[src/rtl/sched_pkg.sv]
// sched_pkg: shared thread-scheduler types, bank mapping and one-hot helpers
package sched_pkg;

    localparam int NUM_THREADS = 4;

    typedef enum logic {RUN, HOLD} state_e;

    function automatic logic bank_of(input logic [1:0] t);
        return 1'(t & 2'd1);
    endfunction

    function automatic logic [3:0] onehot4_enc(input logic [1:0] t);
        return 4'b0001 << t;
    endfunction

    function automatic logic [1:0] onehot4_dec(input logic [3:0] oh);
        return {oh[3] | oh[2], oh[3] | oh[1]};
    endfunction

endpackage

[src/rtl/rr_arbiter4.sv]
// rr_arbiter4: combinational 4-way round-robin arbiter, search starts after ptr_i
module rr_arbiter4 (
    input  logic [3:0] req_i,
    input  logic [1:0] ptr_i,
    output logic [3:0] gnt_o,
    output logic       found_o
);

    logic [1:0] idx;

    // walk ptr+1 .. ptr+4 and grant the first requester
    always_comb begin
        gnt_o   = '0;
        found_o = 1'b0;
        idx     = '0;
        for (int i = 1; i <= 4; i++) begin
            idx = ptr_i + 2'(i);
            if (!found_o && req_i[idx]) begin
                gnt_o[idx] = 1'b1;
                found_o    = 1'b1;
            end
        end
    end

endmodule

[src/rtl/thread_scheduler.sv]
// thread_scheduler: bank-conflict-aware round-robin issue scheduler; SCHED_BANK_ALT_EN enables bank-alternation preference
module thread_scheduler
    import sched_pkg::*;
#(
    parameter int CNT_W = 16
) (
    input  logic                   clk,
    input  logic                   reset,
    input  logic [NUM_THREADS-1:0] thread_en,
    input  logic [NUM_THREADS-1:0] thread_stall,
    input  logic                   ctrl_MEM,
    input  logic [NUM_THREADS-1:0] thread_sel_MEM,
    input  logic                   pipe_hold,
    output logic [NUM_THREADS-1:0] thread_sel_ID,
    output logic                   issue_valid,
    output logic [CNT_W-1:0]       conflict_cnt,
    output logic [CNT_W-1:0]       bubble_cnt
);

    state_e           state_q, state_d;
    logic [3:0]       sel_q, sel_d;
    logic [1:0]       last_q, last_d;
    logic [CNT_W-1:0] conf_q, conf_d, bub_q, bub_d;
    logic [1:0]       wb_bank_busy;
    logic [3:0]       busy_t, cand, elig, req, gnt;
    logic             found, go;

    // a bank being written back this cycle cannot also be read by ID
    always_comb begin
        wb_bank_busy = {2{ctrl_MEM}} & (thread_sel_MEM[1:0] | thread_sel_MEM[3:2]);
        busy_t = '0;
        for (int t = 0; t < 4; t++) busy_t[t] = wb_bank_busy[bank_of(2'(t))];
        cand = thread_en & ~thread_stall;
        elig = cand & ~busy_t;
`ifdef SCHED_BANK_ALT_EN
        req = |(elig & (last_q[0] ? 4'b0101 : 4'b1010)) ? elig & (last_q[0] ? 4'b0101 : 4'b1010) : elig;
`else
        req = elig;
`endif
    end

    rr_arbiter4 u_arb (
        .req_i   (req),
        .ptr_i   (last_q),
        .gnt_o   (gnt),
        .found_o (found)
    );

    // issue FSM: arbitrate whenever the front end is not frozen, otherwise hold everything
    always_comb begin
        state_d = state_q;
        case (state_q)
            RUN:     if (pipe_hold) state_d = HOLD;
            HOLD:    if (!pipe_hold) state_d = RUN;
            default: state_d = RUN;
        endcase
        go     = !pipe_hold;
        sel_d  = go ? gnt : sel_q;
        last_d = go && found ? onehot4_dec(gnt) : last_q;
        conf_d = go && |(cand & busy_t) && !(&conf_q) ? conf_q + 1'b1 : conf_q;
        bub_d  = go && !found && |thread_en && !(&bub_q) ? bub_q + 1'b1 : bub_q;
    end

    // state, selection, pointer and counter registers
    always_ff @(posedge clk) begin
        if (reset) begin
            state_q <= RUN;
            sel_q   <= '0;
            last_q  <= 2'd3;
            conf_q  <= '0;
            bub_q   <= '0;
        end else begin
            state_q <= state_d;
            sel_q   <= sel_d;
            last_q  <= last_d;
            conf_q  <= conf_d;
            bub_q   <= bub_d;
        end
    end

    assign thread_sel_ID = sel_q;
    assign issue_valid   = |sel_q;
    assign conflict_cnt  = conf_q;
    assign bubble_cnt    = bub_q;

    a_sel_mem_onehot: assert property (@(posedge clk) disable iff (reset)
        ctrl_MEM |-> $onehot(thread_sel_MEM));

endmodule

[config.mk]
export PLATFORM = asap7
export DESIGN_NAME = thread_scheduler
export DESIGN_NICKNAME = d
export VERILOG_FILES = /design/src/rtl/sched_pkg.sv /design/src/rtl/rr_arbiter4.sv /design/src/rtl/thread_scheduler.sv
export SDC_FILE = /design/constraint.sdc
export NUM_CORES = 1
export LEC_CHECK = 0
export BUFFER_PORTS_ARGS = -buffer_cell BUFx4_ASAP7_75t_R
export CAP_MARGIN = 20
export CORE_MARGIN = 1
export CORE_UTILIZATION = 50
export CORNER = WC
export CTS_BUF_LIST = BUFx8_ASAP7_75t_R
export DETAILED_ROUTE_END_ITERATION = 16
export PLACE_DENSITY = 0.76
export RECOVER_POWER = 50
export SLEW_MARGIN = 15
export SYNTH_ARGS = -nofsm -noshare
export SYNTH_HDL_FRONTEND = slang
export SYNTH_SLANG_ARGS = --single-unit
[constraint.sdc]
# times in ps, capacitances in fF
create_clock -name clk -period 540 [get_ports clk]
set_clock_uncertainty 15 [all_clocks]
set_input_delay 54 -clock clk [delete_from_list [all_inputs] [get_ports clk]]
set_output_delay 54 -clock clk [all_outputs]
set_load 5 [all_outputs]
==> results of run 1 <==
through the flow:
| step | cell area (µm²) | power [mW] |
|---|---|---|
| after floorplan | 31.30 | 0.08410 |
| after global placement | 37.95 | 0.08992 |
| after detailed placement | 37.95 | 0.09005 |
| after CTS | 39.10 | 0.1405 |
| after global routing | 39.10 | 0.1434 |
| final | 39.10 | 0.1397 |
layer usage:
| metal | part of all wire, % | global-route usage (%) | vias up |
|---|---|---|---|
| M1 | - | - | 1021 |
| M2 | 38 | 15.53 | 1288 |
| M7 | 0 | 0 | - |
| M5 | 4.4 | 2.890 | 0 |
| M6 | 0 | 0 | 0 |
| M4 | 9.0 | 2.895 | 32 |
| M3 | 48 | 14.90 | 124 |
sequential cells by signal, indices dropped and copies added (netlist names):
name	count
bubble_cnt	16
conflict_cnt	16
thread_sel_ID	4
last_q	2
synthesized netlist by cell type:
cell and count:
AOI221x1 2, OR2x2 4, INVx1 51, XNOR2x2 3, OAI21x1 13, NOR3x1 1
OR3x1 21, AND3x1 18, AND4x1 1, AO21x1 12, AOI21x1 5, NAND2x1 14
OA211x2 8, AO33x2 2, AO32x1 2, INVx2 1, AND2x2 9, OA21x2 6
AO22x1 3, OR4x1 13, DFFHQNx1 38, BUFx6f 6, AO31x2 1, AND5x1 2
BUFx2 8, OR2x4 2, NOR2x1 9, AO221x1 1, NAND3x1 1, OR5x1 4
OR4x2 3
worst max path at each step:
stage                                from                to  slack, ps  depth (start not counted)
after floorplan           conflict_cnt[0]   conflict_cnt[4]         37                          8
after global placement    conflict_cnt[2]  conflict_cnt[11]         32                          6
after detailed placement  conflict_cnt[2]  conflict_cnt[11]         23                          6
after CTS                 conflict_cnt[2]  conflict_cnt[11]         26                          6
after global routing      conflict_cnt[2]  conflict_cnt[11]          7                          6
final                     conflict_cnt[2]  conflict_cnt[11]         23                          6
power by group through the flow:
| stage | logic (mW) | clock network (mW) | registers (mW) |
|---|---|---|---|
| finish | 0.0196 | 0.0519 | 0.0682 |
| CTS | 0.0197 | 0.0526 | 0.0682 |
| detailed placement | 0.0196 | 0 | 0.0704 |
| floorplan | 0.0134 | 0 | 0.0707 |
| global placement | 0.0195 | 0 | 0.0704 |
| global route | 0.0205 | 0.0547 | 0.0683 |
worst max-delay path, cell delays in order (launching register included):
cell and delay, ps:
DFFHQNx1 87, OR4x2 87, OR4x2 84, OR3x1 55
NAND3x1 77, OR3x1 52, AND3x1 38
cells by family after synthesis:
family,after synthesis,share of synthesized area [%]
compound gates,55,20.45
buf+inv,66,11.97
simple gates,102,30.65
flops,38,35.40
xor+xnor,3,1.537
placed cells by master, fill, tap and decap left out:
cell / Yosys / final
OR5x1: 4 / 4
XNOR2x2: 3 / 3
OR4x2: 3 / 3
NAND3x1: 1 / 1
AO33x2: 2 / 2
OAI21x1: 13 / 13
OR4x1: 13 / 13
BUFx4: 0 / 52
INVx1: 51 / 52
OA211x2: 8 / 8
AND2x2: 9 / 9
BUFx2: 8 / 14
AOI21x1: 5 / 5
OR2x4: 2 / 2
DFFHQNx1: 38 / 38
AND4x1: 1 / 1
BUFx8: 0 / 6
NOR2x1: 9 / 9
AO21x1: 12 / 12
OR3x1: 21 / 21
AOI221x1: 2 / 2
AO31x2: 1 / 1
AO22x1: 3 / 3
INVx2: 1 / 2
AO221x1: 1 / 1
OA21x2: 6 / 6
AND3x1: 18 / 18
BUFx3: 0 / 1
NAND2x1: 14 / 14
AO32x1: 2 / 2
OR2x2: 4 / 4
AND5x1: 2 / 2
NOR3x1: 1 / 1
layout make-up:
type,count,area [µm²]
clock buffers,6,1.050
clock inverters,2,0.1021
fillers,346,22.63
inverters,52,2.289
multi-input cells,160,16.48
flip-flops and latches,38,11.08
well taps,58,1.691
repair buffers,67,6.415
==> flow_metrics.tcl, run 1 <==
set metrics [dict create \
    min_to "bubble_cnt[15]" \
    remaining_drc_errors 0 \
    mappedNetlistArea_um2 31.30 \
    die_area_um2 98.25 \
    worst_pin_slew_ps 139.6 \
    synth.ff_latch_count 38 \
    period_share_pct 95.81 \
    fin_nets 340 \
    clkPwrFrac_pct 37.2 \
    routedLengthm2_um 219 \
    synth_area_leaders "DFFHQNx1 (35%), INVx1 (7.1%), OR3x1 (5.9%)" \
    dp.cells 375 \
    combPwrFrac_pct 14.0 \
    postSynthCellCount 264 \
    yosysTopAreaCell "DFFHQNx1" \
    fin_cells 383 \
    seq_power_share_pct 48.8 \
    status "completed" \
    setup.worst_path.class "flip-flop to flip-flop" \
    crit_path_max_fanout 11 \
    detail-route-antenna-nets 0 \
    vias 2465 \
    drive_gt1_share_pct 34.77 \
    clk_latency_ps 67 \
    cts.sinks 38 \
    hp-start "reset" \
    vdd_drop_max_mv 1.426 \
    ios 53 \
    static-leakage-power_nw 573.4 \
    synth_nets 280 \
    r2r-start "conflict_cnt[2]" \
    cts_max_path_buffers 2 \
    cts_root_buf "BUFx8" \
    cp-start-kind "flip-flop" \
    dieHeight_um 9.912 \
    totalWireLength_um 569 \
    fin_ws_ps 22.65 \
    grt_use_total_pct 7.420 \
    final-setup-viol-count 0 \
    hold_viol 0 \
    cts_buffers 5 \
    rrSetupSlack_ps 23 \
    utilization_pct 63.34 \
    initial_core_util_pct 50.71 \
    area_delta_synth_final_pct 24.92 \
    grt_pass1_wl_um 976 \
    h-tree-depth 2 \
    hold-path-cell-count 2 \
    cts_tree "done" \
    hpwl_um 462.4 \
    end_kind "flip-flop" \
    die_x_um 9.912 \
    cts.repair.resized 0 \
    diodes 0 \
    finalMaxSlewViolations 0 \
    yosysUniqueCellTypes 31 \
    hold_path_class "input pin to flip-flop" \
    io_buffers 52 \
    rr_worst_depth 6 \
    drt_first_pass_iters 3 \
    cts_hold_buf 0 \
    place_ws_ps 22.80 \
    m4WireLength_um 51 \
    p_sw_mw 0.03325 \
    first_global_vias 2305 \
    p_int_mw 0.1059 \
    avgSynthCellArea_um2 0.1186 \
    wl_per_cell_um 1.486 \
    relSlewSlack_pct 56.37 \
    ys_warn_count 1 \
    routabilityCongestion 0.5352 \
    rsz0062_at_grt "no" \
    whs_ps 9.570 \
    fin_tns_setup_ps 0 \
    min_period_ps 517.4 \
    clk_pin_slew_ps 22 \
    dr.first_iter.drc_count 82 \
    ys_seq_area_share_pct 35.40 \
    core_area_um2 61.73 \
    grt_overflow 0 \
    powerDensity_mw_per_mm2 3572 \
    grt_max_degree 20 \
    rr_endpoint "conflict_cnt[11]" \
    synth_top_area_share_pct 35.40 \
    num_rows 29 \
    cts_setup_buffers 0 \
    critPathArrivalTime_ps 549 \
    fmax_ghz 1.933 \
    crit_required_ps 572 \
    wl_m3_um 272 \
    viasPerCell 6.436 \
    sw_frac_of_total_pct 23.80 \
    maxCapViolations 0 \
]
Note: power is estimated with default switching activity, not from simulation.
==> run 2, diff against run 1 <==
--- a/config.mk
+++ b/config.mk
@@ -12,9 +12,11 @@
 export CORNER = WC
 export CTS_BUF_LIST = BUFx8_ASAP7_75t_R
 export DETAILED_ROUTE_END_ITERATION = 16
-export PLACE_DENSITY = 0.76
+export PLACE_DENSITY = 0.75
 export RECOVER_POWER = 50
 export SLEW_MARGIN = 15
 export SYNTH_ARGS = -nofsm -noshare
 export SYNTH_HDL_FRONTEND = slang
+export SYNTH_HIERARCHICAL = 1
+export SYNTH_MINIMUM_KEEP_SIZE = 0
 export SYNTH_SLANG_ARGS = --single-unit
==> run 2 against run 1 <==
Net effect: sequential cell count unchanged; power up 3.6%; area after synthesis increased by 13%; worst hold slack better by 9.2 ps; core utilization down 1.1 points; wire length rose by 18%.
==> flow_metrics.tcl, run 2 <==
set metrics [dict create \
    status "completed" \
    fin_nets 356 \
    cts_root_buf "BUFx8" \
    detail-route-antenna-nets 0 \
    relSlewSlack_pct 44.09 \
    grt_overflow 0 \
    p_sw_mw 0.03611 \
    path_buf_inv 0 \
    final_common_cell "INVx1" \
    slowest_delay_ps 104 \
    rsz0062_at_grt "no" \
    cts_buffers 5 \
    yosysTopAreaCell "DFFHQNx1" \
    fill_cells 374 \
    grt_use_total_pct 7.718 \
    routedLengthm2_um 260 \
    num_rows 30 \
    critPathArrivalTime_ps 504 \
    hpwl_um 515.5 \
    synth_top_area_share_pct 31.35 \
    setup.worst_path.class "flip-flop to flip-flop" \
    diodes 0 \
    final-setup-viol-count 0 \
    worst_pin_slew_ps 178.9 \
    ys.flop_type "DFFHQNx1" \
    cts_setup_buffers 0 \
    wl_per_cell_um 1.678 \
    first_global_vias 2611 \
    core_area_um2 67.80 \
    area_delta_synth_final_pct 19.43 \
    synth_nets 311 \
    yosysUniqueCellTypes 34 \
    drive_gt1_share_pct 39.00 \
    ios 53 \
    cts.sinks 38 \
    avgSynthCellArea_um2 0.1198 \
    synth.ff_latch_count 38 \
    ys_seq_area_share_pct 31.35 \
    grt_max_degree 26 \
    utilization_pct 62.26 \
    grt_pass1_wl_mm 1.124 \
    crit_path_max_fanout 13 \
    multi_input_area_um2 19.73 \
    finalMaxSlewViolations 0 \
    maxCapViolations 0 \
    synth.most_common_cell "INVx1" \
    routabilityCongestion 0.5592 \
    drt_first_pass_iters 4 \
    clk_pin_slew_ps 24 \
    cts_hold_buf 0 \
    clk_latency_ps 68 \
    dp.cells 393 \
    m4WireLength_um 54 \
    cts_tree "done" \
    sw_frac_of_total_pct 24.95 \
    dieHeight_um 10.41 \
    cts.repair.resized 0 \
    dr.first_iter.drc_count 78 \
    layout_common_cells "INVx1 (55), BUFx4 (52), DFFHQNx1 (38)" \
    vdd_drop_max_mv 1.198 \
    crit_required_ps 574 \
    crit_family "simple AND/OR/NAND/NOR gates" \
    mappedNetlistArea_um2 35.34 \
    vias 2737 \
    postSynthCellCount 295 \
    hold_viol 0 \
    synth_area_leaders "DFFHQNx1 (31%), INVx1 (6.6%), AND2x2 (4.2%)" \
    crit_slowest_cell "DFFHQNx1" \
    wl_m3_um 335 \
    totalWireLength_um 673 \
    die_area_um2 108.3 \
    viasPerCell 6.825 \
    io_buffers 52 \
    powerDensity_mw_per_mm2 3428 \
    p_int_mw 0.1080 \
    final-seq-area_um2 11.08 \
    clkPwrFrac_pct 37.2 \
    cts_max_path_buffers 2 \
    remaining_drc_errors 0 \
    synthArstFlopShare_pct 0 \
    seq_power_share_pct 47.1 \
    min_period_ps 470.4 \
    fin_cells 401 \
    crit_chain "OR5x1 > NOR3x1 > NAND2x1 > AND5x1 > OA211x2" \
    period_share_pct 87.10 \
    combPwrFrac_pct 15.7 \
    die_x_um 10.41 \
    end_kind "flip-flop" \
    cp-start-kind "flip-flop" \
    fmax_ghz 2.126 \
    hold_path_class "input pin to flip-flop" \
    static-leakage-power_nw 596.2 \
    h-tree-depth 2 \
    yosys-top-cells-count "INVx1 (53), DFFHQNx1 (38), BUFx2 (18)" \
    fin_tns_setup_ps 0 \
    initial_core_util_pct 52.13 \
    ys_warn_count 33 \
]
[run 2: cell count changes after synthesis, sizes merged, moves of 7 or more]
cell / before / now
OR3: 21 / 13
NAND2: 14 / 5
AND2: 9 / 17
OAI21: 13 / 6
BUF: 14 / 24
AND5: 2 / 10
[run 2: cell type report]
| type | count | area share (%) |
|---|---|---|
| inverters | 55 | 5.699 |
| flip-flops and latches | 38 | 26.25 |
| multi-input cells | 178 | 46.74 |
| repair buffers | 62 | 14.34 |
| clock inverters | 2 | 0.3454 |
| clock buffers | 6 | 2.487 |
| well taps | 60 | 4.145 |
[run 2: power groups by stage]
stage                     Sequential, mW  Combinational [mW]  Clock, mW
after global routing              0.0682              0.0237     0.0566
final                             0.0682              0.0227     0.0538
after CTS                         0.0682              0.0228     0.0547
after detailed placement          0.0704              0.0228          0
after global placement            0.0704              0.0227          0
after floorplan                   0.0704              0.0178          0
[run 2: cell families (layout without fill, tap and decap cells)]
group,after synthesis,in the layout,share of synthesized area [%]
AO/OA/AOI/OAI,59,59,21.25
XOR/XNOR,8,8,3.630
buffers and inverters,79,125,12.83
flip-flops,38,38,31.35
AND/OR/NAND/NOR,111,111,30.94
[run 2: worst paths after layout]
kind,start,endpoint,slack [ps],cells after the start
worst max-delay path,conflict_cnt[2],conflict_cnt[10],70,5
worst min-delay path,reset,conflict_cnt[15],19,2
worst max register to register,conflict_cnt[2],conflict_cnt[10],70,5
worst min register to register,conflict_cnt[15],conflict_cnt[15],69,1
[run 2: worst reg2reg max path: stages (launching register included)]
cell and delay (ps):
DFFHQNx1 104, OR5x1 67, NOR3x1 46, NAND2x1 98, AND5x1 82, OA211x2 39
[run 2: metrics by stage]
stage                     area [µm²]  power, mW  worst slack (ps)  hold slack, ps
after floorplan                35.34    0.08817             22.51           64.02
after global placement         41.04    0.09309             32.92           67.38
after detailed placement       41.04    0.09320             29.07           67.88
after CTS                      42.24     0.1457             72.93           17.06
after global routing           42.21     0.1485             53.69           19.72
final                          42.21     0.1447             69.64           18.78
[run 2: routing by layer]
layer,GRT usage (%),share of wire [%],vias up
M7,0,0,-
M6,0,0,0
M5,2.729,3.4,0
M4,2.476,8.0,32
M3,15.23,50,135
M2,17.19,39,1458
M1,-,-,1112
==> run 3, diff against run 2 <==
--- a/config.mk
+++ b/config.mk
@@ -5,6 +5,7 @@
 export SDC_FILE = /design/constraint.sdc
 export NUM_CORES = 1
 export LEC_CHECK = 0
+export ABC_AREA = 1
 export BUFFER_PORTS_ARGS = -buffer_cell BUFx4_ASAP7_75t_R
 export CAP_MARGIN = 20
 export CORE_MARGIN = 1
@@ -12,7 +13,7 @@
 export CORNER = WC
 export CTS_BUF_LIST = BUFx8_ASAP7_75t_R
 export DETAILED_ROUTE_END_ITERATION = 16
-export PLACE_DENSITY = 0.75
+export PLACE_DENSITY = 0.74
 export RECOVER_POWER = 50
 export SLEW_MARGIN = 15
 export SYNTH_ARGS = -nofsm -noshare
==> run 3 against run 2 <==
Net effect: the flow now finishes with violations (setup timing); combinational power rose to 3.0 times the previous value; wire length up 16%; sequential share of layout area down 5.9 points; critical path type unchanged.
==> flow_metrics.tcl, run 3 <==
set metrics [dict create \
    dr.first_iter.drc_count 46 \
    grt_overflow 0 \
    mappedNetlistArea_um2 43.03 \
    crit_required_ps 576 \
    synth_comb_area_leader "simple AND/OR/NAND/NOR gates" \
    yosys.area_share.simple_pct 37.11 \
    setup.worst_path.class "flip-flop to flip-flop" \
    finalMaxSlewViolations 0 \
    p_int_mw 0.1234 \
    worst_pin_slew_ps 218.8 \
    grt_use_total_pct 8.074 \
    final-seq-area_um2 11.08 \
    static-leakage-power_nw 751.7 \
    synth_top_area_share_pct 25.75 \
    die_x_um 11.28 \
    dieHeight_um 11.28 \
    core_area_um2 84.77 \
    synth-compound-area-share_pct 22.81 \
    vdd_drop_max_mv 1.281 \
    critPathLaunch "last_q[0]" \
    detail-route-antenna-nets 0 \
    rrSetupSlack_ps -19 \
    wl_per_cell_um 1.481 \
    yosys-top-cells-count "INVx1 (56), NAND2x1 (55), NOR2x1 (44)" \
    cts_buffers 5 \
    clk_pin_slew_ps 25 \
    routabilityCongestion 0.5352 \
    totalWireLength_um 779 \
    synth_fa_ha_area_share_pct 0 \
    yosysTopAreaCell "DFFHQNx1" \
    hold_path_class "input pin to flip-flop" \
    area_delta_synth_final_pct 26.63 \
    synth.most_common_cell "INVx1" \
    cts_hold_buf 0 \
    final_common_cell "INVx1" \
    die_area_um2 127.1 \
    diodes 0 \
    fin_nets 473 \
    cts.sinks 38 \
    relSlewSlack_pct 31.64 \
    viasPerCell 5.848 \
    yosysUniqueCellTypes 29 \
    maxCapViolations 0 \
    whs_ps 34.17 \
    period_share_pct 103.6 \
    remaining_drc_errors 0 \
    combPwrFrac_pct 35.9 \
    ys.flop_type "DFFHQNx1" \
    clkPwrFrac_pct 27.2 \
    synth_xor_area_share_pct 4.473 \
    cp-start-kind "flip-flop" \
    h-tree-depth 2 \
    ys_seq_area_share_pct 25.75 \
    synthArstFlopShare_pct 0 \
    sw_frac_of_total_pct 35.50 \
    synth_nets 384 \
    r2r-start "last_q[0]" \
    drt_first_pass_iters 3 \
    end_kind "flip-flop" \
    synth_area_leaders "DFFHQNx1 (26%), NAND2x1 (11%), AOI21x1 (9.2%)" \
    hold_viol 0 \
    hpwl_um 632 \
    slowest_delay_ps 91 \
    fin_ws_ps -19.44 \
    crit_family "simple AND/OR/NAND/NOR gates" \
    io_buffers 52 \
    p_sw_mw 0.06831 \
    grt_pass1_wl_mm 1.326 \
    rsz0062_at_grt "yes" \
    multi_input_area_um2 28.56 \
    synth.ff_latch_count 38 \
    clk_latency_ps 68 \
    min_period_ps 559.4 \
    initial_core_util_pct 50.76 \
    fmax_ghz 1.788 \
    drive_gt1_share_pct 37.34 \
    cts_tree "done" \
    critPathArrivalTime_ps 596 \
    place_ws_ps -59.23 \
    vias 3076 \
    status "complete, but fails checks" \
    violations "setup timing" \
    layout_common_cells "INVx1 (55), BUFx4 (52), NAND2x1 (47)" \
    cts_root_buf "BUFx8" \
    path_buf_inv 4 \
    seq_power_share_pct 36.9 \
    powerDensity_mw_per_mm2 3532 \
    crit_slowest_cell "DFFHQNx1" \
    first_global_vias 3060 \
    grt_max_degree 25 \
    cts_max_path_buffers 2 \
    crit_chain "INVx3 > BUFx6f > NAND3x2 > NAND2x2 > NOR2x2 > NAND2x2 > OR3x1 > INVx1 > NAND2x1 > AO21x1 > AOI21x1 > BUFx3 > AO21x1 > AND2x2" \
    fill_cells 474 \
    num_rows 34 \
    fin_cells 526 \
    p_total_mw 0.1924 \
    ios 53 \
    postSynthCellCount 368 \
    crit_path_max_fanout 6 \
    dp.cells 516 \
    ys_warn_count 33 \
    hp-start "reset" \
    avgSynthCellArea_um2 0.1169 \
    final-setup-viol-count 16 \
]
[run 3: path summary, 6_finish.rpt]
| kind | depth (start not counted) | endpoint |
|---|---|---|
| setup / recovery | 14 | bubble_cnt[2] |
| hold / removal | 2 | bubble_cnt[10] |
| setup reg to reg | 14 | bubble_cnt[2] |
| hold reg to reg | 1 | bubble_cnt[7] |
[run 3: area by class of cell]
type	count	share of cell area [%]
Clock buffer	5	1.606
Timing Repair Buffer	94	16.14
Sequential cell	38	20.34
Multi-Input combinational cell	255	52.42
Tap cell	68	3.639
Clock inverter	3	0.4549
Inverter	63	5.405
[run 3: layer usage]
layer | part of all wire (%) | wire [µm] | track usage [%] | vias to the layer above
M5 | 3.5 | 27 | 2.714 | 0
M6 | 0 | 0 | 0 | 0
M7 | 0 | 0 | 0 | -
M2 | 38 | 299 | 17.10 | 1610
M4 | 8.1 | 63 | 2.745 | 26
M3 | 50 | 388 | 16.66 | 112
M1 | - | - | - | 1328
[run 3: per-stage QoR]
stage / cell area, µm² / utilization, % / setup TNS [ps]
after floorplan: 43.51 / - / -436.9
after global placement: 52.44 / 61.87 / -568.1
after detailed placement: 52.44 / 61.87 / -740.7
after CTS: 54.22 / 63.97 / -142.5
after global routing: 54.49 / 64.28 / -539.9
final: 54.49 / 64.28 / -140.8
[run 3: timing repair]
action	4_1_cts	5_1_grt
pin swaps	6	10
resized for setup	12	6
setup buffers	2	0
endpoints found under the setup margin	16	17
cloned	0	0
[run 3: power by group through the flow]
stage                     Combinational (mW)  Clock (mW)  Sequential [mW]
final                                 0.0690      0.0524           0.0710
after global routing                  0.0722      0.0551           0.0711
after CTS                             0.0679      0.0532           0.0710
after detailed placement              0.0644           0           0.0731
after global placement                0.0639           0           0.0731
after floorplan                       0.0499           0           0.0730
[run 3: logic make-up (layout without fill, tap and decap cells)]
| logic type | Yosys count | count (layout) |
|---|---|---|
| flops | 38 | 38 |
| compound gates | 85 | 85 |
| simple gates | 158 | 158 |
| buf+inv | 75 | 165 |
| xor+xnor | 12 | 12 |
[run 3: worst reg2reg max path, stage by stage (launching register included)]
cell	delay, ps
DFFHQNx1	91
INVx3	34
BUFx6f	41
NAND3x2	27
NAND2x2	20
NOR2x2	21
NAND2x2	15
OR3x1	47
INVx1	18
NAND2x1	13
AO21x1	39
AOI21x1	46
BUFx3	57
AO21x1	31
AND2x2	28
